The PDK used here is ASAP7 with modified .lib files: the timing, capacitance and power values were changed, while the .lef, .gds and wire RC files are unchanged. All results below are for the modified .lib, and differ from what the original PDK gives.

[src/rtl/generic_sram_byte_en_arbiter.sv]
// Two-port arbiter in front of a single-port byte-enabled SRAM.
// Round-robin grant when idle, with optional lock ownership that is released by an idle timeout.
module generic_sram_byte_en_arbiter #(
    parameter int MEM_ADDR_BITS = 10,
    parameter int DATA_WIDTH    = 32,
    parameter int LOCK_TIMEOUT  = 15
) (
    input  logic                     clk,
    input  logic                     rst_n,
    input  logic                     req0,
    input  logic                     req1,
    input  logic                     lock0,
    input  logic                     lock1,
    input  logic [MEM_ADDR_BITS-1:0] addr0,
    input  logic [MEM_ADDR_BITS-1:0] addr1,
    input  logic                     we0,
    input  logic                     we1,
    input  logic [DATA_WIDTH/8-1:0]  be0,
    input  logic [DATA_WIDTH/8-1:0]  be1,
    input  logic [DATA_WIDTH-1:0]    wdata0,
    input  logic [DATA_WIDTH-1:0]    wdata1,
    output logic                     gnt0,
    output logic                     gnt1,
    output logic                     rvalid0,
    output logic                     rvalid1,
    output logic [DATA_WIDTH-1:0]    rdata0,
    output logic [DATA_WIDTH-1:0]    rdata1,
    output logic [MEM_ADDR_BITS-1:0] sram_addr,
    output logic                     sram_write_en,
    output logic                     sram_read_en,
    output logic [DATA_WIDTH/8-1:0]  sram_byte_en,
    output logic [DATA_WIDTH-1:0]    sram_write_data,
    input  logic [DATA_WIDTH-1:0]    sram_read_data
);
    typedef enum logic [1:0] {IDLE, OWN0, OWN1} state_t;

    state_t     state;
    logic       prio;
    logic [7:0] idle_cnt;
    logic       rd_pend;
    logic       rd_tag;
    logic       acc;
    logic       acc_we;

    always_comb begin
        gnt0 = 1'b0;
        gnt1 = 1'b0;
        case (state)
            IDLE: begin
                gnt0 = req0 && (!req1 || !prio);
                gnt1 = req1 && (!req0 || prio);
            end
            OWN0:    gnt0 = req0;
            OWN1:    gnt1 = req1;
            default: ;
        endcase
    end

    assign acc    = gnt0 || gnt1;
    assign acc_we = gnt0 ? we0 : we1;

    // SRAM bus is zero whenever nobody holds a grant
    always_comb begin
        sram_addr       = '0;
        sram_write_en   = 1'b0;
        sram_read_en    = 1'b0;
        sram_byte_en    = '0;
        sram_write_data = '0;
        if (gnt0) begin
            sram_addr       = addr0;
            sram_write_en   = we0;
            sram_read_en    = !we0;
            sram_byte_en    = be0;
            sram_write_data = wdata0;
        end else if (gnt1) begin
            sram_addr       = addr1;
            sram_write_en   = we1;
            sram_read_en    = !we1;
            sram_byte_en    = be1;
            sram_write_data = wdata1;
        end
    end

    always_ff @(posedge clk) begin
        if (!rst_n) begin
            state    <= IDLE;
            prio     <= 1'b0;
            idle_cnt <= 8'd0;
            rd_pend  <= 1'b0;
            rd_tag   <= 1'b0;
        end else begin
            rd_pend <= acc && !acc_we;
            rd_tag  <= gnt1;
            if (acc) begin
                prio     <= gnt0;
                idle_cnt <= 8'd0;
                if (gnt0) state <= lock0 ? OWN0 : IDLE;
                else      state <= lock1 ? OWN1 : IDLE;
            end else if (state != IDLE) begin
                // owner is silent this cycle; release once the limit is hit
                if (idle_cnt == 8'(LOCK_TIMEOUT - 1)) begin
                    state    <= IDLE;
                    idle_cnt <= 8'd0;
                end else begin
                    idle_cnt <= idle_cnt + 8'd1;
                end
            end
        end
    end

    // rst_n gating keeps a read in flight from surfacing while reset is applied
    assign rvalid0 = rst_n && rd_pend && !rd_tag;
    assign rvalid1 = rst_n && rd_pend && rd_tag;
    assign rdata0  = rvalid0 ? sram_read_data : '0;
    assign rdata1  = rvalid1 ? sram_read_data : '0;

endmodule

[config.mk]
export PLATFORM = asap7
export DESIGN_NAME = generic_sram_byte_en_arbiter
export DESIGN_NICKNAME = d
export VERILOG_FILES = /design/src/rtl/generic_sram_byte_en_arbiter.sv
export SDC_FILE = /design/constraint.sdc
export NUM_CORES = 1
export LEC_CHECK = 0
export BC_NLDM_LIB_FILES = /design/modified/asap7sc7p5t_AO_RVT_FF_nldm_211120.lib /design/modified/asap7sc7p5t_INVBUF_RVT_FF_nldm_220122.lib /design/modified/asap7sc7p5t_OA_RVT_FF_nldm_211120.lib /design/modified/asap7sc7p5t_SIMPLE_RVT_FF_nldm_211120.lib /design/modified/asap7sc7p5t_SEQ_RVT_FF_nldm_220123.lib
export BUFFER_PORTS_ARGS = -buffer_cell BUFx3_ASAP7_75t_R
export CAP_MARGIN = 5
export CORE_UTILIZATION = 34
export CORNER = BC
export DETAILED_ROUTE_END_ITERATION = 8
export PLACE_DENSITY = 0.93
export RECOVER_POWER = 50
export SETUP_SLACK_MARGIN = 10.0
export SYNTH_ARGS = -nofsm -noshare
export SYNTH_HDL_FRONTEND = slang
export SYNTH_SLANG_ARGS = --single-unit
[constraint.sdc]
# times in ps, capacitances in fF
create_clock -name clk -period 160 [get_ports clk]
set_input_delay 8 -clock clk [delete_from_list [all_inputs] [get_ports clk]]
set_output_delay 8 -clock clk [all_outputs]
set_load 2 [all_outputs]
[asap7_excerpts/config.mk]
# From asap7/config.mk (excerpt)
# The design's config.mk overrides what is set with ?=.
export DONT_USE_CELLS          = *x1p*_ASAP7* *xp*_ASAP7*
export DONT_USE_CELLS          += SDF* ICG*
export IO_PLACER_H             ?= M4
export IO_PLACER_V             ?= M5
export MIN_ROUTING_LAYER       ?= M2
export MIN_CLK_ROUTING_LAYER   ?= M4
export MAX_ROUTING_LAYER       ?= M7
[asap7_excerpts/tech.lef]
# From asap7/lef/asap7_tech_1x_201209.lef (excerpt)
LAYER M2
  TYPE ROUTING ;
  DIRECTION HORIZONTAL ;
  WIDTH 0.018 ;
  PITCH 0.045 0.036 ;
END M2
LAYER M3
  TYPE ROUTING ;
  DIRECTION VERTICAL ;
  PITCH 0.036 ;
  WIDTH 0.018 ;
END M3
LAYER M4
  TYPE ROUTING ;
  DIRECTION HORIZONTAL ;
  PITCH 0.048 ;
  WIDTH 0.024 ;
END M4
LAYER M5
  TYPE ROUTING ;
  DIRECTION VERTICAL ;
  PITCH 0.048 ;
  WIDTH 0.024 ;
END M5
LAYER M6
  TYPE ROUTING ;
  DIRECTION HORIZONTAL ;
  PITCH 0.064 ;
  WIDTH 0.032 ;
END M6
LAYER M7
  TYPE ROUTING ;
  DIRECTION VERTICAL ;
  PITCH 0.064 ;
  WIDTH 0.032 ;
  TYPE ROUTING ;
  DIRECTION VERTICAL ;
END M7
# From asap7/lef/asap7sc7p5t_28_R_1x_220121a.lef (excerpt)
SITE asap7sc7p5t
  CLASS CORE ;
  SIZE 0.054 BY 0.270 ;
END asap7sc7p5t
[asap7_excerpts/setRC.tcl]
# From asap7/setRC.tcl (excerpt)
# kohm/um and fF/um, for estimates until the routed wires are extracted.
set_layer_rc -layer M2 -resistance 4.62311E-02 -capacitance 1.84542E-01
set_layer_rc -layer M3 -resistance 3.63251E-02 -capacitance 1.53955E-01
set_layer_rc -layer M4 -resistance 2.03083E-02 -capacitance 1.89434E-01
set_layer_rc -layer M5 -resistance 1.93005E-02 -capacitance 1.71593E-01
set_layer_rc -layer M6 -resistance 1.18619E-02 -capacitance 1.76146E-01
set_layer_rc -layer M7 -resistance 1.25311E-02 -capacitance 1.47030E-01
set_wire_rc -signal -resistance 3.23151E-02 -capacitance 1.73323E-01
set_wire_rc -clock -resistance 5.13971E-02 -capacitance 1.44549E-01
[asap7_excerpts/modified/cells.lib]
/* modified .lib: these are not the original PDK's values */
/* Excerpt of the modified library that the flow read. Cells: for some kinds of gate, the type with
   the most total area after synthesis of the first run. Some cells of the worst setup path after
   layout of the first run are included. Some of that path's arcs have their delay table, with only
   the index points near the path's slews and loads. Of an arc's conditions, only those that set its
   delay on the path are kept. Further tables are examples, with their first few index points only.
   Units and nominal conditions, the same in each file, are given once. Everything else is left out.
   */
/* /design/modified/asap7sc7p5t_AO_RVT_FF_nldm_211120.lib (modified) */
library (asap7sc7p5t_AO_RVT_FF_nldm_211120) {
  delay_model : table_lookup;
  capacitive_load_unit (1,ff);
  leakage_power_unit : "1pW";
  time_unit : "1ps";
  voltage_unit : "1V";
  input_threshold_pct_fall : 50;
  input_threshold_pct_rise : 50;
  nom_voltage : 0.77;
  output_threshold_pct_fall : 50;
  output_threshold_pct_rise : 50;
  slew_lower_threshold_pct_fall : 10;
  slew_lower_threshold_pct_rise : 10;
  slew_upper_threshold_pct_fall : 90;
  slew_upper_threshold_pct_rise : 90;
  lu_table_template (delay_template_7x7_x1) {
    variable_1 : input_net_transition;
    variable_2 : total_output_net_capacitance;
  }
  power_lut_template (power_template_7x7_x1) {
    variable_1 : input_transition_time;
    variable_2 : total_output_net_capacitance;
  }
  cell (AO22x1_ASAP7_75t_R) {
    area : 0.13122;
    leakage_power () {
      value : 132.255;
    }
    pin (Y) {
      direction : output;
      function : "(A1 * A2) + (B1 * B2)";
      timing () {
        related_pin : "A2";
        timing_sense : positive_unate;
        timing_type : combinational;
        when : "(A1 * !B1 * B2)";
        cell_fall (delay_template_7x7_x1) {
          index_1 ("10, 20");
          index_2 ("0.72, 1.44");
          values ( \
            "18.7725, 21.125", \
            "20.9848, 23.3318" \
          );
        }
      }
      internal_power () {
        related_pin : "B2";
        when : "(!A1 * !A2 * B1)";
        rise_power (power_template_7x7_x1) {
          index_1 ("5, 10");
          index_2 ("0.72, 1.44, 2.88");
          values ( \
            "0.0680763, 0.0708599, 0.07388", \
            "0.0657665, 0.0683878, 0.0714444" \
          );
        }
      }
    }
    pin (A1) {
      direction : input;
      capacitance : 0.381911;
    }
    pin (A2) {
      direction : input;
      capacitance : 0.415006;
    }
    pin (B1) {
      direction : input;
      capacitance : 0.404327;
    }
    pin (B2) {
      direction : input;
      capacitance : 0.428839;
    }
  }
}
/* /design/modified/asap7sc7p5t_INVBUF_RVT_FF_nldm_220122.lib (modified) */
library (asap7sc7p5t_INVBUF_RVT_FF_nldm_211120) {
  lu_table_template (delay_template_7x7_x1) {
    variable_1 : input_net_transition;
    variable_2 : total_output_net_capacitance;
  }
  cell (BUFx12f_ASAP7_75t_R) {
    area : 0.26244;
    pin (Y) {
      direction : output;
      function : "A";
      timing () {
        related_pin : "A";
        timing_sense : positive_unate;
        timing_type : combinational;
        cell_fall (delay_template_7x7_x1) {
          index_1 ("5, 10, 20");
          index_2 ("11.52, 23.04");
          values ( \
            "11.3391, 13.6999", \
            "12.6384, 15.0172", \
            "15.0874, 17.4802" \
          );
        }
      }
    }
    pin (A) {
      direction : input;
      capacitance : 2.21149;
    }
  }
  cell (BUFx2_ASAP7_75t_R) {
    area : 0.0729;
    leakage_power () {
      value : 190.483;
    }
    pin (Y) {
      direction : output;
      function : "A";
    }
    pin (A) {
      direction : input;
      capacitance : 0.490486;
    }
  }
  cell (BUFx3_ASAP7_75t_R) {
    area : 0.08748;
    pin (Y) {
      direction : output;
      function : "A";
      timing () {
        related_pin : "A";
        timing_sense : positive_unate;
        timing_type : combinational;
        cell_fall (delay_template_7x7_x1) {
          index_1 ("5, 10");
          index_2 ("1.44, 2.88");
          values ( \
            "9.86199, 11.1664", \
            "11.1693, 12.4746" \
          );
        }
      }
    }
    pin (A) {
      direction : input;
      capacitance : 0.589486;
    }
  }
  cell (BUFx6f_ASAP7_75t_R) {
    area : 0.1458;
    pin (Y) {
      direction : output;
      function : "A";
      timing () {
        related_pin : "A";
        timing_sense : positive_unate;
        timing_type : combinational;
        cell_rise (delay_template_7x7_x1) {
          index_1 ("5, 10, 20");
          index_2 ("2.88, 5.76, 11.52");
          values ( \
            "9.05548, 10.4314, 12.8108", \
            "10.3317, 11.7007, 14.0594", \
            "12.3852, 13.7701, 16.139" \
          );
        }
      }
    }
    pin (A) {
      direction : input;
      capacitance : 1.13319;
    }
  }
  cell (INVx1_ASAP7_75t_R) {
    area : 0.04374;
    leakage_power () {
      value : 73.7126;
    }
    pin (Y) {
      direction : output;
      function : "!A";
      timing () {
        related_pin : "A";
        timing_sense : negative_unate;
        timing_type : combinational;
        cell_rise (delay_template_7x7_x1) {
          index_1 ("5, 10, 20");
          index_2 ("0.72, 1.44, 2.88");
          values ( \
            "6.58952, 9.09509, 14.0014", \
            "8.46473, 11.2287, 16.1129", \
            "11.1185, 14.7899, 20.5751" \
          );
        }
      }
    }
    pin (A) {
      direction : input;
      capacitance : 0.827296;
    }
  }
}
/* /design/modified/asap7sc7p5t_OA_RVT_FF_nldm_211120.lib (modified) */
library (asap7sc7p5t_OA_RVT_FF_nldm_211120) {
  lu_table_template (delay_template_7x7_x1) {
    variable_1 : input_net_transition;
    variable_2 : total_output_net_capacitance;
  }
  cell (OA211x2_ASAP7_75t_R) {
    area : 0.11664;
    leakage_power () {
      value : 198.865;
    }
    pin (Y) {
      direction : output;
      function : "(A1 * B * C) + (A2 * B * C)";
      timing () {
        related_pin : "A1";
        timing_sense : positive_unate;
        timing_type : combinational;
        cell_fall (delay_template_7x7_x1) {
          index_1 ("5, 10");
          index_2 ("1.44, 2.88, 5.76");
          values ( \
            "17.6519, 19.8514, 23.4423", \
            "18.4718, 20.682, 24.27" \
          );
        }
      }
    }
    pin (A1) {
      direction : input;
      capacitance : 0.470814;
    }
    pin (A2) {
      direction : input;
      capacitance : 0.496265;
    }
    pin (B) {
      direction : input;
      capacitance : 0.380205;
    }
    pin (C) {
      direction : input;
      capacitance : 0.389117;
    }
  }
}
/* /design/modified/asap7sc7p5t_SIMPLE_RVT_FF_nldm_211120.lib (modified) */
library (asap7sc7p5t_SIMPLE_RVT_FF_nldm_250407) {
  lu_table_template (delay_template_7x7) {
    variable_1 : input_net_transition;
    variable_2 : total_output_net_capacitance;
  }
  power_lut_template (power_template_7x7) {
    variable_1 : input_transition_time;
    variable_2 : total_output_net_capacitance;
  }
  cell (AND2x2_ASAP7_75t_R) {
    area : 0.08748;
    cell_leakage_power : 167.243;
    leakage_power () {
      value : 167.243;
    }
    pin (Y) {
      direction : output;
      function : "(A * B)";
      timing () {
        related_pin : "A";
        timing_sense : positive_unate;
        timing_type : combinational;
        cell_rise (delay_template_7x7) {
          index_1 ("5, 10");
          index_2 ("1.44, 2.88, 5.76");
          values ( \
            "18.4713, 21.6342, 27.0901", \
            "19.7043, 22.8641, 28.3128" \
          );
        }
      }
      internal_power () {
        related_pin : "B";
        rise_power (power_template_7x7) {
          index_1 ("5, 10, 20");
          index_2 ("1.44, 2.88");
          values ( \
            "0.363809, 0.375958", \
            "0.358307, 0.368927", \
            "0.351384, 0.357953" \
          );
        }
      }
    }
    pin (A) {
      direction : input;
      capacitance : 0.593803;
    }
    pin (B) {
      direction : input;
      capacitance : 0.605862;
    }
  }
  cell (NAND2x1_ASAP7_75t_R) {
    area : 0.08748;
    cell_leakage_power : 191.32;
    leakage_power () {
      value : 191.32;
    }
    pin (Y) {
      direction : output;
      function : "(!A) + (!B)";
    }
    pin (A) {
      direction : input;
      capacitance : 0.895553;
    }
    pin (B) {
      direction : input;
      capacitance : 0.896856;
    }
  }
  cell (NAND2x2_ASAP7_75t_R) {
    area : 0.1458;
    pin (Y) {
      direction : output;
      function : "(!A) + (!B)";
      timing () {
        related_pin : "A";
        timing_sense : negative_unate;
        timing_type : combinational;
        cell_fall (delay_template_7x7) {
          index_1 ("5, 10");
          index_2 ("1.44, 2.88");
          values ( \
            "4.1195, 5.22463", \
            "4.72458, 5.95476" \
          );
        }
      }
    }
    pin (A) {
      direction : input;
      capacitance : 1.74224;
    }
    pin (B) {
      direction : input;
      capacitance : 1.84406;
    }
  }
  cell (NOR2x1_ASAP7_75t_R) {
    area : 0.08748;
    cell_leakage_power : 116.517;
    leakage_power () {
      value : 116.517;
    }
    pin (Y) {
      direction : output;
      function : "(!A * !B)";
      timing () {
        related_pin : "A";
        timing_sense : negative_unate;
        timing_type : combinational;
        cell_rise (delay_template_7x7) {
          index_1 ("5, 10, 20");
          index_2 ("0.72, 1.44, 2.88");
          values ( \
            "6.93307, 8.86336, 12.6387", \
            "8.1784, 10.1703, 13.9646", \
            "9.78279, 12.1577, 16.3737" \
          );
        }
      }
    }
    pin (A) {
      direction : input;
      capacitance : 1.02407;
    }
    pin (B) {
      direction : input;
      capacitance : 1.03794;
    }
  }
  cell (OR3x1_ASAP7_75t_R) {
    area : 0.08748;
    cell_leakage_power : 107.026;
    leakage_power () {
      value : 107.026;
    }
    pin (Y) {
      direction : output;
      function : "(A) + (B) + (C)";
      timing () {
        related_pin : "A";
        timing_sense : positive_unate;
        timing_type : combinational;
        cell_rise (delay_template_7x7) {
          index_1 ("5, 10, 20");
          index_2 ("0.72, 1.44");
          values ( \
            "13.3806, 16.1686", \
            "15.2655, 18.057", \
            "17.8402, 20.6719" \
          );
        }
      }
    }
    pin (A) {
      direction : input;
      capacitance : 0.751749;
    }
    pin (B) {
      direction : input;
      capacitance : 0.705165;
    }
    pin (C) {
      direction : input;
      capacitance : 0.743208;
    }
  }
  cell (XNOR2x2_ASAP7_75t_R) {
    area : 0.16038;
    cell_leakage_power : 194.5;
    leakage_power () {
      value : 194.5;
    }
    pin (Y) {
      direction : output;
      function : "(A * B) + (!A * !B)";
      timing () {
        related_pin : "A";
        timing_sense : non_unate;
        timing_type : combinational;
        cell_rise (delay_template_7x7) {
          index_1 ("5, 10");
          index_2 ("1.44, 2.88, 5.76");
          values ( \
            "24.4677, 27.1432, 31.9467", \
            "25.831, 28.5129, 33.3116" \
          );
        }
      }
    }
    pin (A) {
      direction : input;
      capacitance : 1.33116;
    }
    pin (B) {
      direction : input;
      capacitance : 1.24764;
    }
  }
}
/* /design/modified/asap7sc7p5t_SEQ_RVT_FF_nldm_220123.lib (modified) */
library (asap7sc7p5t_SEQ_RVT_FF_nldm_220123) {
  lu_table_template (delay_template_7x7) {
    variable_1 : input_net_transition;
    variable_2 : total_output_net_capacitance;
  }
  power_lut_template (passive_power_template_7x1) {
    variable_1 : input_transition_time;
  }
  cell (DFFHQNx1_ASAP7_75t_R) {
    area : 0.2916;
    leakage_power () {
      value : 358.661;
    }
    pin (QN) {
      direction : output;
      function : "IQN";
      timing () {
        related_pin : "CLK";
        timing_sense : non_unate;
        timing_type : rising_edge;
        cell_rise (delay_template_7x7) {
          index_1 ("10, 20");
          index_2 ("1.44, 2.88, 5.76");
          values ( \
            "30.8954, 35.2578, 42.5674", \
            "32.98, 37.3366, 44.631" \
          );
        }
      }
    }
    pin (CLK) {
      direction : input;
      capacitance : 0.51157;
      internal_power () {
        when : "(!D * !QN)";
        fall_power (passive_power_template_7x1) {
          index_1 ("5, 10");
          values ( \
            "0.386867, 0.383744" \
          );
        }
      }
    }
    pin (D) {
      direction : input;
      capacitance : 0.608923;
    }
    ff (IQN,IQNN) {
      clocked_on : "CLK";
      next_state : "!D";
    }
  }
}
Results with the modified .lib:
======== Use of the excerpt's cells after synthesis of the first run ========
instances and area
  cell type         number  area (sq um)
  AO22x1            47      6.167
  AND2x2            66      5.774
  DFFHQNx1          13      3.791
  BUFx2             22      1.604
  INVx1             10      0.437
  NAND2x1           5       0.437
  OA211x2           3       0.350
  XNOR2x2           2       0.321
  OR3x1             3       0.262
  BUFx3             2       0.175
  NOR2x1            2       0.175
  BUFx6f            1       0.146
  other types (16)  36      4.520
  all cells         212     24.159

======== Cell delays on the worst setup path of the routed design of the first run ========
With extracted wires. A load is pins plus wire; the timer also models wire resistance, so a delay can differ from the table's value at that load.
start of the path
  kind .................................... register to output
  clock arrival at the launching flip-flop .. 24.2 ps
arc by arc
  cell type  arc        edges         wire delay to the input (ps)  input transition (ps)  fanout  output load (fF)  arc delay (ps)  output arrival (ps)
  DFFHQNx1   CLK -> QN  rise -> rise  0.0                           14.8                   2       2.00              33.5            57.8
  BUFx6f     A -> Y     rise -> rise  0.2                           16.8                   5       5.47              12.6            70.5
  NAND2x2    A -> Y     rise -> fall  1.2                           8.5                    3       2.24              5.1             76.8
  OA211x2    A1 -> Y    fall -> fall  0.3                           7.2                    3       4.99              22.5            99.6
  BUFx12f    A -> Y     fall -> fall  0.4                           16.7                   25      14.49             13.1            113.1
  AO22x1     A2 -> Y    fall -> fall  5.2                           18.6                   1       0.98              21.5            139.7
  BUFx3      A -> Y     fall -> fall  0.1                           9.4                    1       2.63              11.9            151.8
at the end point
  arrival ................................. 152.2 ps
  data required time ...................... 152.0 ps
  setup slack ............................. -0.2 ps

Results with the modified .lib:
==> parameters.txt, run 1 <==
Parameter                              Value

Synthesis
  Cell types occupying the most area after synthesis    AO22x1 (26%), AND2x2 (24%), DFFHQNx1 (16%)
  Post-synth top area share    25.5%
  Main flop type after synthesis    DFFHQNx1
  Seq/Total Area, Yosys    between 10% and 20%
  Synthesized instance count    around 210
  Mapped Nets    344
  Async set-reset flop share out of synthesis    0%
  Netlist cell types    28
  Biggest area consumer among synthesized cells    AO22x1
  Number of warnings issued by yosys    1
  Mean Syn Cell Area    around 0.11 sq um
  #FFs+latches synth    13
  Netlist area before placement    24.2 sq um

Final layout
  Layout net count    between 600 and 700
  Number of inserted diodes    0
  Area grow syn2layout    138%
  Number of filler cells placed in the layout    between 200 and 300
  Total area of sequential cells    between 3 and 4 sq um
  Share of layout cells above drive strength 1    roughly four fifths
  Final non-filler cell total    535
  Post-layout utilization of the core    between 80 and 90%
  Area used by multi-input combinational logic    about 22 sq um

Power and ir drop
  Largest vdd supply drop    roughly 2.9 mV
  Leakage power    ~99 nW
  Post-layout total power    between 400 and 500 uW
  Power density over cell area    7560 mW/mm^2

Timing
  Setup violation total in the final timing report    1
  Worst hold margin    around 3.9 ps
  Worst Slack Setup Final    -0.184 ps
  Final max-slew violation count    0
  Max Clock Freq    between 6 and 7 GHz
  Slew at the pin closest to its max-slew limit    approximately 36 ps
  Worst setup skew after layout    approximately 1.8 ps
  Relative slew slack    ~89%
  Post-route minimum period    around 160 ps
  Number of hold-slack violations in the final timing report    0
  Crit share post-route    100%
  Setup repair after global routing missed its margin    yes

Clocking
  Root buffer selected by CTS    BUFx2
  # H-tree levels    1
  Clock tree from TritonCTS    built
  Clock edge transition at the registers on the reported setup and hold paths    approximately 15 ps
  Number of buffers added by the clock tree synthesis step    3
  Number of clock sinks    13
  Maximum clock insertion buffer count    2
  Clock latency on the worst-skew pair    about 25 ps

Setup path
  Type of the worst setup path    flop to primary output
  Worst R2R Path Depth    5
  Source of the critical timing path    state[0]$_SDFFE_PN0P_
  Worst R2R Start    state[1]$_SDFFE_PN0P_
  Startpoint type of the worst setup path    flop
  Endpoint of the worst-slack reg-to-reg timing path    state[1]$_SDFFE_PN0P_
  Worst endpoint data arrival time    about 150 ps
  Timing endpoint of the critical path    sram_write_data[25]
  Worst reg-to-reg setup slack    ~13 ps
  Endpoint class of the critical path    primary output
  Required time at the endpoint of the critical path    around 150 ps
  Highest fanout seen on the critical path    25

Run status
  Status    complete, but fails checks
  Violated checks    negative setup slack

Floorplan
  Initial core utilization    a little over a third
  Y dimension of the die    between 10 and 15 um
  Core area    between 60 and 70 sq um
  Ports    around 250
  Total Die Area    around 110 sq um
  Die boundary width    around 10 um
  Standard-cell row count    30

Run
  Number of max-cap violations    0

Routing
  Wire length per cell    2.67 um
  Drt pass-1 iters    4
  Vias    roughly 3,500
  Antenna-violating nets left    0
  Drt drc    0
  Number of vias per cell    about 6.6
  Violation count after the first detailed-routing iteration    64
  Overall routed net length    ~1.4 mm

Global routing
  Via count of the first global-routing pass    around 3,200
  Tot GR Track Use    a little over an eighth
  Wire length of the first global-routing pass    1.80 mm
  Congestion Overflow GR    0
  Maximum number of pins on one net before global-route repair    29

Placed design
  Pre-CTS setup slack    around 14 ps
  Total instance count after detailed placement    approximately 500
  Hpwl dp    1.01 mm
  Total of buffers placed on input and output ports    247
  Placer's final routability congestion estimate    around 0.60

Worst hold path
  Cells on Worst Hold Path    3
  Class of the most critical hold timing path    input port to flop
-- layer usage --
metal | vias up | wire length [um] | track usage (%)
M5 | 0 | 110 | 6.03
M6 | 0 | 0 | 0
M2 | 1736 | 390 | 22.5
M7 | - | 0 | 0
M3 | 402 | 649 | 25.3
M4 | 112 | 277 | 11.1
M1 | 1285 | - | -
-- registers in the layout (all words and copies together), names as in the netlist --
| signal | count |
|---|---|
| idle_cnt | 8 |
| state | 2 |
| prio | 1 |
| rd_pend | 1 |
| rd_tag | 1 |
-- synthesized netlist by cell type (3+ instances only) --
cell and count:
AND3x1 9, AO21x1 3, AND2x2 66, AO22x1 47, INVx1 10, AOI211x1 3
DFFHQNx1 13, NAND2x1 5, BUFx2 22, OR3x1 3, AND4x1 4, OA211x2 3
-- worst max-delay path, cell delays in order, from the launching register on --
cell,delay (ps)
DFFHQNx1,34
BUFx6f,13
NAND2x2,5
OA211x2,23
BUFx12f,13
AO22x1,21
BUFx3,12
-- placed cells by master, fill, tap and decap left out, types with 2 or more instances in the layout --
cell	n
BUFx3	210
BUFx6f	66
AND2x4	57
AO22x1	45
DFFHQNx1	13
INVx1	9
AND2x2	9
AND3x1	6
BUFx2	5
NAND2x1	4
AND4x1	4
BUFx12f	4
OA211x2	3
AND3x4	3
OR3x1	3
AOI211x1	3
AO21x1	3
AO22x2	2
AOI221x1	2
AO211x2	2
OR4x1	2
OAI21x1	2
OA21x2	2
XNOR2x2	2
NOR2x1	2
BUFx4f	2
-- power by group --
group | switching [mW] | leakage, nW | internal [mW]
combinational | 0.163 | 93.9 | 0.140
clock | 0.0406 | 0.452 | 0.0205
sequential | 0.00321 | 5.07 | 0.0676
-- layout make-up --
| class | count | share of cell area (%) |
|---|---|---|
| tap | 60 | 3.04 |
| multi-input combinational | 164 | 37.9 |
| timing repair buffer | 284 | 51.2 |
| sequential | 13 | 6.59 |
| inverter | 10 | 0.786 |
| clock buffer | 4 | 0.558 |
-- worst min path at each step --
stage	start	endpoint	slack [ps]
CTS	we0	rd_pend$_SDFF_PN0_	4
finish	we0	rd_pend$_SDFF_PN0_	4
global placement	we1	rd_pend$_SDFF_PN0_	20
detailed placement	we1	rd_pend$_SDFF_PN0_	20
floorplan	we1	rd_pend$_SDFF_PN0_	9
global route	req0	prio$_SDFFE_PN0P_	4
-- timing repair --
item	4_1_cts	5_1_grt
pin swaps	2	37
setup buffers	8	3
setup endpoints to repair	112	117
hold buffers	2	0
resized for setup	30	145
cloned	4	5
hold endpoints to repair	1	0
-- through the flow --
step | TNS (ps) | cell area [sq um]
finish | -0.184 | 57.5
detailed placement | 0 | 47.0
global route | -22.2 | 57.5
floorplan | 0 | 24.2
CTS | 0 | 49.5
global placement | 0 | 47.0
-- cell families (layout without fill, tap and decap cells) --
group / Yosys count / count (layout) / share of synthesized area (%)
simple gates: 95 / 95 / 35.5
compound gates: 67 / 67 / 37.7
buf+inv: 35 / 298 / 9.78
flops: 13 / 13 / 15.7
xor+xnor: 2 / 2 / 1.33
No activity file was read; power rests on OpenSTA's default activity.
==> run 2: changes to the inputs <==
- ABC_AREA: default -> 1
- CORE_UTILIZATION: 34 -> 39
- PLACE_DENSITY: 0.93 -> 0.94
Results with the modified .lib:
==> parameters.txt, run 2 <==
Parameter                              Value

Synthesis
  Netlist area before placement    31.7 sq um (+31%)
  XOR/XNOR Fraction of Synth Area    1.01% (-0.32 points)
  Mean Syn Cell Area    0.0900 sq um (-21%)
  Leading cell types by count after synthesis    NOR2x1 (126), INVx1 (97), AO21x2 (29)
  Cell types occupying the most area after synthesis    NOR2x1 (35%), INVx1 (13%), DFFHQNx1 (12%)
  Post-synth top area share    34.8% (+9.2 points)
  Seq/Total Area, Yosys    12.0% (-3.7 points)
  Number of warnings issued by yosys    1 (unchanged)
  Mapped Nets    484 (+41%)
  Largest family of logic cells by synthesized area    simple AND/OR/NAND/NOR gates
  Fraction of the mapped netlist area in compound gates    19.0% (-19 points)
  Main flop type after synthesis    DFFHQNx1
  Dominant cell by count in the synthesized netlist    NOR2x1
  Post-synthesis adder-cell area fraction    0% (unchanged)
  Biggest area consumer among synthesized cells    NOR2x1
  Synthesized instance count    352 (+66%)
  Async set-reset flop share out of synthesis    0% (unchanged)
  Fraction of the mapped netlist area in simple logic gates    47.1% (+12 points)
  #FFs+latches synth    13 (unchanged)
  Netlist cell types    23 (-18%)

Routing
  Wire length per cell    1.96 um (-26%)
  Drt drc    0 (unchanged)
  Antenna-violating nets left    0 (unchanged)
  Routed length on M3    621 um (-4.3%)
  Sum of M4 wire segment lengths after detailed routing    247 um (-11%)
  Drt pass-1 iters    4 (unchanged)
  M2 WL    382 um (-2.1%)
  Number of vias per cell    5.62 (-15%)
  Overall routed net length    1.36 mm (-4.8%)
  Violation count after the first detailed-routing iteration    51 (-20%)
  Vias    3,896 (+10%)

Floorplan
  Die boundary width    11.0 um (+5.6%)
  Total Die Area    121 sq um (+12%)
  Standard-cell row count    33 (+10%)
  Y dimension of the die    11.0 um (+5.6%)
  Initial core utilization    39.7% (+4.1 points)
  Core area    79.9 sq um (+18%)
  Ports    248 (unchanged)

Clocking
  Number of clock sinks    13 (unchanged)
  Clock latency on the worst-skew pair    24 ps (about the same)
  Maximum clock insertion buffer count    2 (unchanged)
  # H-tree levels    1 (unchanged)
  Clock tree from TritonCTS    built
  Number of buffers added by the clock tree synthesis step    3 (unchanged)
  Root buffer selected by CTS    BUFx2
  Clock edge transition at the registers on the reported setup and hold paths    14 ps (about the same)

Placed design
  Total of buffers placed on input and output ports    247 (unchanged)
  Total instance count after detailed placement    656 (+29%)
  Hpwl dp    960 um (-5.0%)
  Placed instance area    54.4 sq um (+16%)
  Placer's final routability congestion estimate    0.574 (-4.9%)
  Pre-CTS setup slack    9.81 ps (-4.36 ps)

Final layout
  Number of filler cells placed in the layout    325 (+24%)
  Final non-filler cell total    693 (+30%)
  Most flop-heavy register    idle_cnt
  Final instance area    64.8 sq um (+13%)
  Layout net count    760 (+25%)
  Leading registers by flop count    idle_cnt x8, state x2
  Highest-count cells in the layout ignoring fill and taps    BUFx3 (257), INVx1 (94), NOR2x2 (71), NOR2x1 (56), AO21x2 (29)
  Number of inserted diodes    0 (unchanged)
  Area grow syn2layout    104%
  Share of layout cells above drive strength 1    66.3% (-12 points)
  Most common cell after layout, fill and taps aside    BUFx3
  Post-layout utilization of the core    81.1% (-3.7 points)
  Largest register FFs    8 (unchanged)

Timing
  Post-route minimum period    166 ps (+5.89 ps)
  Worst hold margin    7.29 ps (+3.42 ps)
  Setup total negative slack    -115 ps (-115 ps)
  Setup violation total in the final timing report    68 (+67)
  Slew at the pin closest to its max-slew limit    37.9 ps (+2.01 ps)
  Number of hold-slack violations in the final timing report    0 (unchanged)
  Worst setup skew after layout    1.59 ps (-0.170 ps)
  Final max-slew violation count    0 (unchanged)
  Setup repair after global routing missed its margin    yes
  Crit share post-route    104% (+3.7 points)
  Worst Slack Setup Final    -6.08 ps (-5.89 ps)
  Relative slew slack    88.2% (-0.63 points)
  Max Clock Freq    6.02 GHz (-3.5%)

Power and ir drop
  NetSw    300 uW (+45%)
  Combinational share of power    76.0% (+6.3 points)
  Clock network power share    10.8% (-3.3 points)
  Share of total power in sequential cells    13.2% (-3.1 points)
  Power density over cell area    8510 mW/mm^2 (+13%)
  Largest vdd supply drop    3.22 mV (+13%)
  Switching power as a share of total power    54.3% (+6.8 points)
  Internal Power    252 uW (+10%)
  Post-layout total power    551 uW (+27%)
  Leakage power    106 nW (+6.9%)

Setup path
  Endpoint class of the critical path    primary output
  Longest individual stage delay on the worst path    35 ps (about the same)
  Startpoint type of the worst setup path    flop
  Chain of cells forming the critical path    NAND2x2, INVx4, NAND2x2, NAND2x2, BUFx6f, NOR2x1, AO21x2, BUFx3
  Most used cell along the critical path    NAND2x2
  Type of the worst setup path    flop to primary output
  Highest fanout seen on the critical path    8 (-68%)
  Family with the most delay on the worst path    buffers and inverters
  Crit path buffers/inverters    3 (unchanged)
  Slowest cell on the critical path    DFFHQNx1
  Worst endpoint data arrival time    158 ps (+6 ps)
  Worst reg-to-reg setup slack    32 ps (+18 ps)
  Required time at the endpoint of the critical path    152 ps (about the same)

Global routing
  Maximum number of pins on one net before global-route repair    17 (-41%)
  Via count of the first global-routing pass    4,081 (+26%)
  Congestion Overflow GR    0 (unchanged)
  Tot GR Track Use    12.2% (-0.94 points)
  Wire length of the first global-routing pass    1.93 mm (+7.5%)

Worst hold path
  Class of the most critical hold timing path    input port to flop

Run status
  Violated checks    negative setup slack
  Status    complete, but fails checks

Run
  Number of max-cap violations    0 (unchanged)
[run 2: worst paths after layout]
kind                            startpoint                       end  cells past startpoint
setup / recovery     state[0]$_SDFFE_PN0P_       sram_write_data[24]                      8
hold / removal                       lock0     state[0]$_SDFFE_PN0P_                      5
setup reg to reg     state[0]$_SDFFE_PN0P_     state[1]$_SDFFE_PN0P_                      8
hold reg to reg   idle_cnt[4]$_SDFFE_PP0P_  idle_cnt[4]$_SDFFE_PP0P_                      1
[run 2: logic make-up (layout without fill, tap and decap cells)]
family	count (synthesis)	count (layout)
flip-flops	13	13
AO/OA/AOI/OAI	60	60
AND/OR/NAND/NOR	156	156
buffers and inverters	121	396
XOR/XNOR	2	2
[run 2: worst reg2reg max path, stage delays in order (launching register included)]
cell	delay, ps
DFFHQNx1	34
NAND2x2	12
BUFx3	11
NAND2x1	7
INVx2	18
OAI21x1	17
NAND2x1	9
INVx1	9
NOR2x1	8
[run 2: area by class of cell]
class	instances	area, sq um	area share, %
Sequential cell	13	3.79	5.85
Multi-Input combinational cell	218	25.4	39.3
Inverter	104	4.84	7.47
Timing Repair Buffer	288	28.4	43.9
Clock buffer	4	0.321	0.495
Tap cell	66	1.92	2.97
[run 2: timing repair]
| item | in CTS | in global routing |
|---|---|---|
| setup endpoints to repair | 105 | 113 |
| pin swaps | 4 | 4 |
| gates cloned | 9 | 1 |
| resized for setup | 88 | 43 |
| setup buffers | 16 | 6 |
| hold endpoints to repair | 2 | 0 |
| hold buffers | 1 | 0 |
[run 2: power by group through the flow]
stage,logic (mW),registers (mW),clock network [mW]
floorplan,0.205,0.0754,0
global placement,0.337,0.0750,0
finish,0.419,0.0729,0.0594
CTS,0.394,0.0729,0.0595
global route,0.439,0.0731,0.0627
detailed placement,0.342,0.0752,0
[run 2: per-layer routing]
metal	track usage, %	part of all wire, %	vias to the layer above
M1	-	-	1554
M6	0	0	0
M2	21.7	28	1870
M4	7.63	18	123
M3	25.4	46	349
M7	0	0	-
M5	4.88	7.9	0
==> run 3: changes to the inputs <==
- ABC_AREA: 1 -> default
- CELL_PAD_IN_SITES_DETAIL_PLACEMENT: default -> 0
- CELL_PAD_IN_SITES_GLOBAL_PLACEMENT: default -> 1
- CORE_UTILIZATION: 39 -> 22
- MAX_ROUTING_LAYER: default -> M5
Results with the modified .lib:
==> parameters.txt, run 3 (synthesized netlist as in run 1, its figures left out) <==
Parameter                              Value

Floorplan
  Initial core utilization    22.6% (-17 points)
  Standard-cell row count    38 (+15%)
  Core area    107 sq um (+34%)
  Total Die Area    156 sq um (+28%)
  Ports    248 (unchanged)
  Y dimension of the die    12.5 um (+13%)
  Die boundary width    12.5 um (+13%)

Final layout
  Final non-filler cell total    553 (-20%)
  Number of filler cells placed in the layout    449 (+38%)
  Most flop-heavy register    idle_cnt
  Post-layout utilization of the core    54.9% (-26 points)
  Largest register FFs    8 (unchanged)
  Leading registers by flop count    idle_cnt x8, state x2
  Layout net count    610 (-20%)
  Share of layout cells above drive strength 1    78.8% (+12 points)
  Most common cell after layout, fill and taps aside    BUFx3
  Highest-count cells in the layout ignoring fill and taps    BUFx3 (201), BUFx6f (79), AND2x4 (64), AO22x1 (42), DFFHQNx1 (13)
  Final instance area    58.7 sq um (-9.3%)
  Area grow syn2layout    143%
  Number of inserted diodes    0 (unchanged)

Worst hold path
  Cells on Worst Hold Path    3 (-2)
  Class of the most critical hold timing path    input port to flop

Timing
  Setup total negative slack    0 ps (+115 ps)
  Slew at the pin closest to its max-slew limit    37.3 ps (-0.550 ps)
  Crit share post-route    99.2% (-4.6 points)
  Relative slew slack    88.3% (+0.17 points)
  Final max-slew violation count    0 (unchanged)
  Worst hold margin    4.20 ps (-3.09 ps)
  Number of hold-slack violations in the final timing report    0 (unchanged)
  Setup repair after global routing missed its margin    yes
  Max Clock Freq    6.30 GHz (+4.6%)
  Worst setup skew after layout    1.29 ps (-0.298 ps)
  Setup violation total in the final timing report    0 (-100%)
  Worst Slack Setup Final    1.29 ps (+7.37 ps)
  Post-route minimum period    159 ps (-7.37 ps)

Setup path
  Slowest cell on the critical path    AND3x4
  Timing endpoint of the critical path    rdata0[26]
  Family with the most delay on the worst path    simple AND/OR/NAND/NOR gates
  Source of the critical timing path    rd_pend$_SDFF_PN0_
  Startpoint type of the worst setup path    flop
  Endpoint of the worst-slack reg-to-reg timing path    idle_cnt[1]$_SDFFE_PP0P_
  Highest fanout seen on the critical path    5 (-3)
  Required time at the endpoint of the critical path    152 ps (about the same)
  Worst reg-to-reg setup slack    10 ps (-22 ps)
  Chain of cells forming the critical path    INVx2, AND3x4, BUFx3, BUFx6f, AND2x4, BUFx6f
  Endpoint class of the critical path    primary output
  Cell count along the critical path    6 (-2)
  Type of the worst setup path    flop to primary output
  Worst R2R Path Depth    5 (-3)
  Worst R2R Start    state[1]$_SDFFE_PN0P_
  Longest individual stage delay on the worst path    32 ps (-3 ps)
  Worst endpoint data arrival time    151 ps (-7 ps)
  Most used cell along the critical path    BUFx6f
  Crit path buffers/inverters    4 (+1)

Run status
  Status    complete, no violations

Routing
  Antenna-violating nets left    0 (unchanged)
  Drt drc    0 (unchanged)
  Number of vias per cell    6.05 (+7.5%)
  Overall routed net length    1.21 mm (-11%)
  Vias    3,343 (-14%)
  Wire length per cell    2.18 um (+11%)
  Drt pass-1 iters    2 (-2)
  Violation count after the first detailed-routing iteration    41 (-20%)

Power and ir drop
  Power density over cell area    7300 mW/mm^2 (-14%)
  Leakage power    101 nW (-4.8%)
  Post-layout total power    429 uW (-22%)
  Largest vdd supply drop    2.05 mV (-36%)

Clocking
  Clock tree from TritonCTS    built
  Maximum clock insertion buffer count    2 (unchanged)
  Clock edge transition at the registers on the reported setup and hold paths    14 ps (about the same)
  # H-tree levels    1 (unchanged)
  Root buffer selected by CTS    BUFx2
  Number of buffers added by the clock tree synthesis step    3 (unchanged)
  Clock latency on the worst-skew pair    24 ps (about the same)
  Number of clock sinks    13 (unchanged)

Global routing
  Wire length of the first global-routing pass    1.58 mm (-18%)
  Maximum number of pins on one net before global-route repair    27 (+10)
  Via count of the first global-routing pass    3,245 (-20%)
  Congestion Overflow GR    0 (unchanged)
  Tot GR Track Use    10.3% (-1.9 points)

Placed design
  Pre-CTS setup slack    12.3 ps (+2.45 ps)
  Placed instance area    47.5 sq um (-13%)
  Total of buffers placed on input and output ports    247 (unchanged)
  Total instance count after detailed placement    525 (-20%)
  Hpwl dp    888 um (-7.4%)
  Placer's final routability congestion estimate    0.647 (+13%)

Run
  Number of max-cap violations    0 (unchanged)
run 3: changes by cell type in the layout (fill, tap and decap cells not counted), moves of 54 or more:
cell | before | now
BUFx3 | 257 | 201
NOR2x2 | 71 | 0
BUFx6f | 17 | 79
INVx1 | 94 | 9
AND2x4 | 0 | 64
NOR2x1 | 56 | 2
run 3: worst register-to-register path: stages (launching register included):
cell and delay, ps:
DFFHQNx1 35, BUFx3 14, BUFx2 14, AOI22x1 17, AND2x2 33, AND4x1 31
run 3: final cells by class:
cell class	instances	area (sq um)	area share (%)
clock buffers	4	0.321	0.546
well taps	76	2.22	3.77
flip-flops and latches	13	3.79	6.46
multi-input cells	164	22.2	37.7
repair buffers	286	29.8	50.7
inverters	10	0.452	0.770
run 3: report_power, final:
part           leakage, nW  internal, mW  switching, mW  total [mW]
clock                0.452        0.0204         0.0396      0.0601
combinational         95.7         0.140          0.158       0.298
sequential            5.07        0.0676        0.00305      0.0707
run 3: worst min path at each step:
stage	start	end	slack, ps
2_1_floorplan	we1	rd_pend$_SDFF_PN0_	9
3_3_place_gp	we1	rd_pend$_SDFF_PN0_	20
3_5_place_dp	we1	rd_pend$_SDFF_PN0_	20
4_1_cts	we0	rd_pend$_SDFF_PN0_	4
5_1_grt	req0	prio$_SDFFE_PN0P_	3
6_report	we0	rd_pend$_SDFF_PN0_	4
run 3: what timing repair did:
action                                  4_1_cts  5_1_grt
endpoints found under the setup margin      112      114
hold buffers                                  2        0
hold endpoints to repair                      1        0
setup buffers                                 8        3
gates resized for setup                      33      162
pin swaps                                     2       65
gates cloned                                  5        6
run 3: per-layer routing:
| metal | track usage [%] | wire (um) |
|---|---|---|
| M6 | - | 0 |
| M5 | 3.63 | 67 |
| M2 | 16.0 | 419 |
| M7 | - | 0 |
| M4 | 5.47 | 222 |
| M3 | 14.2 | 495 |
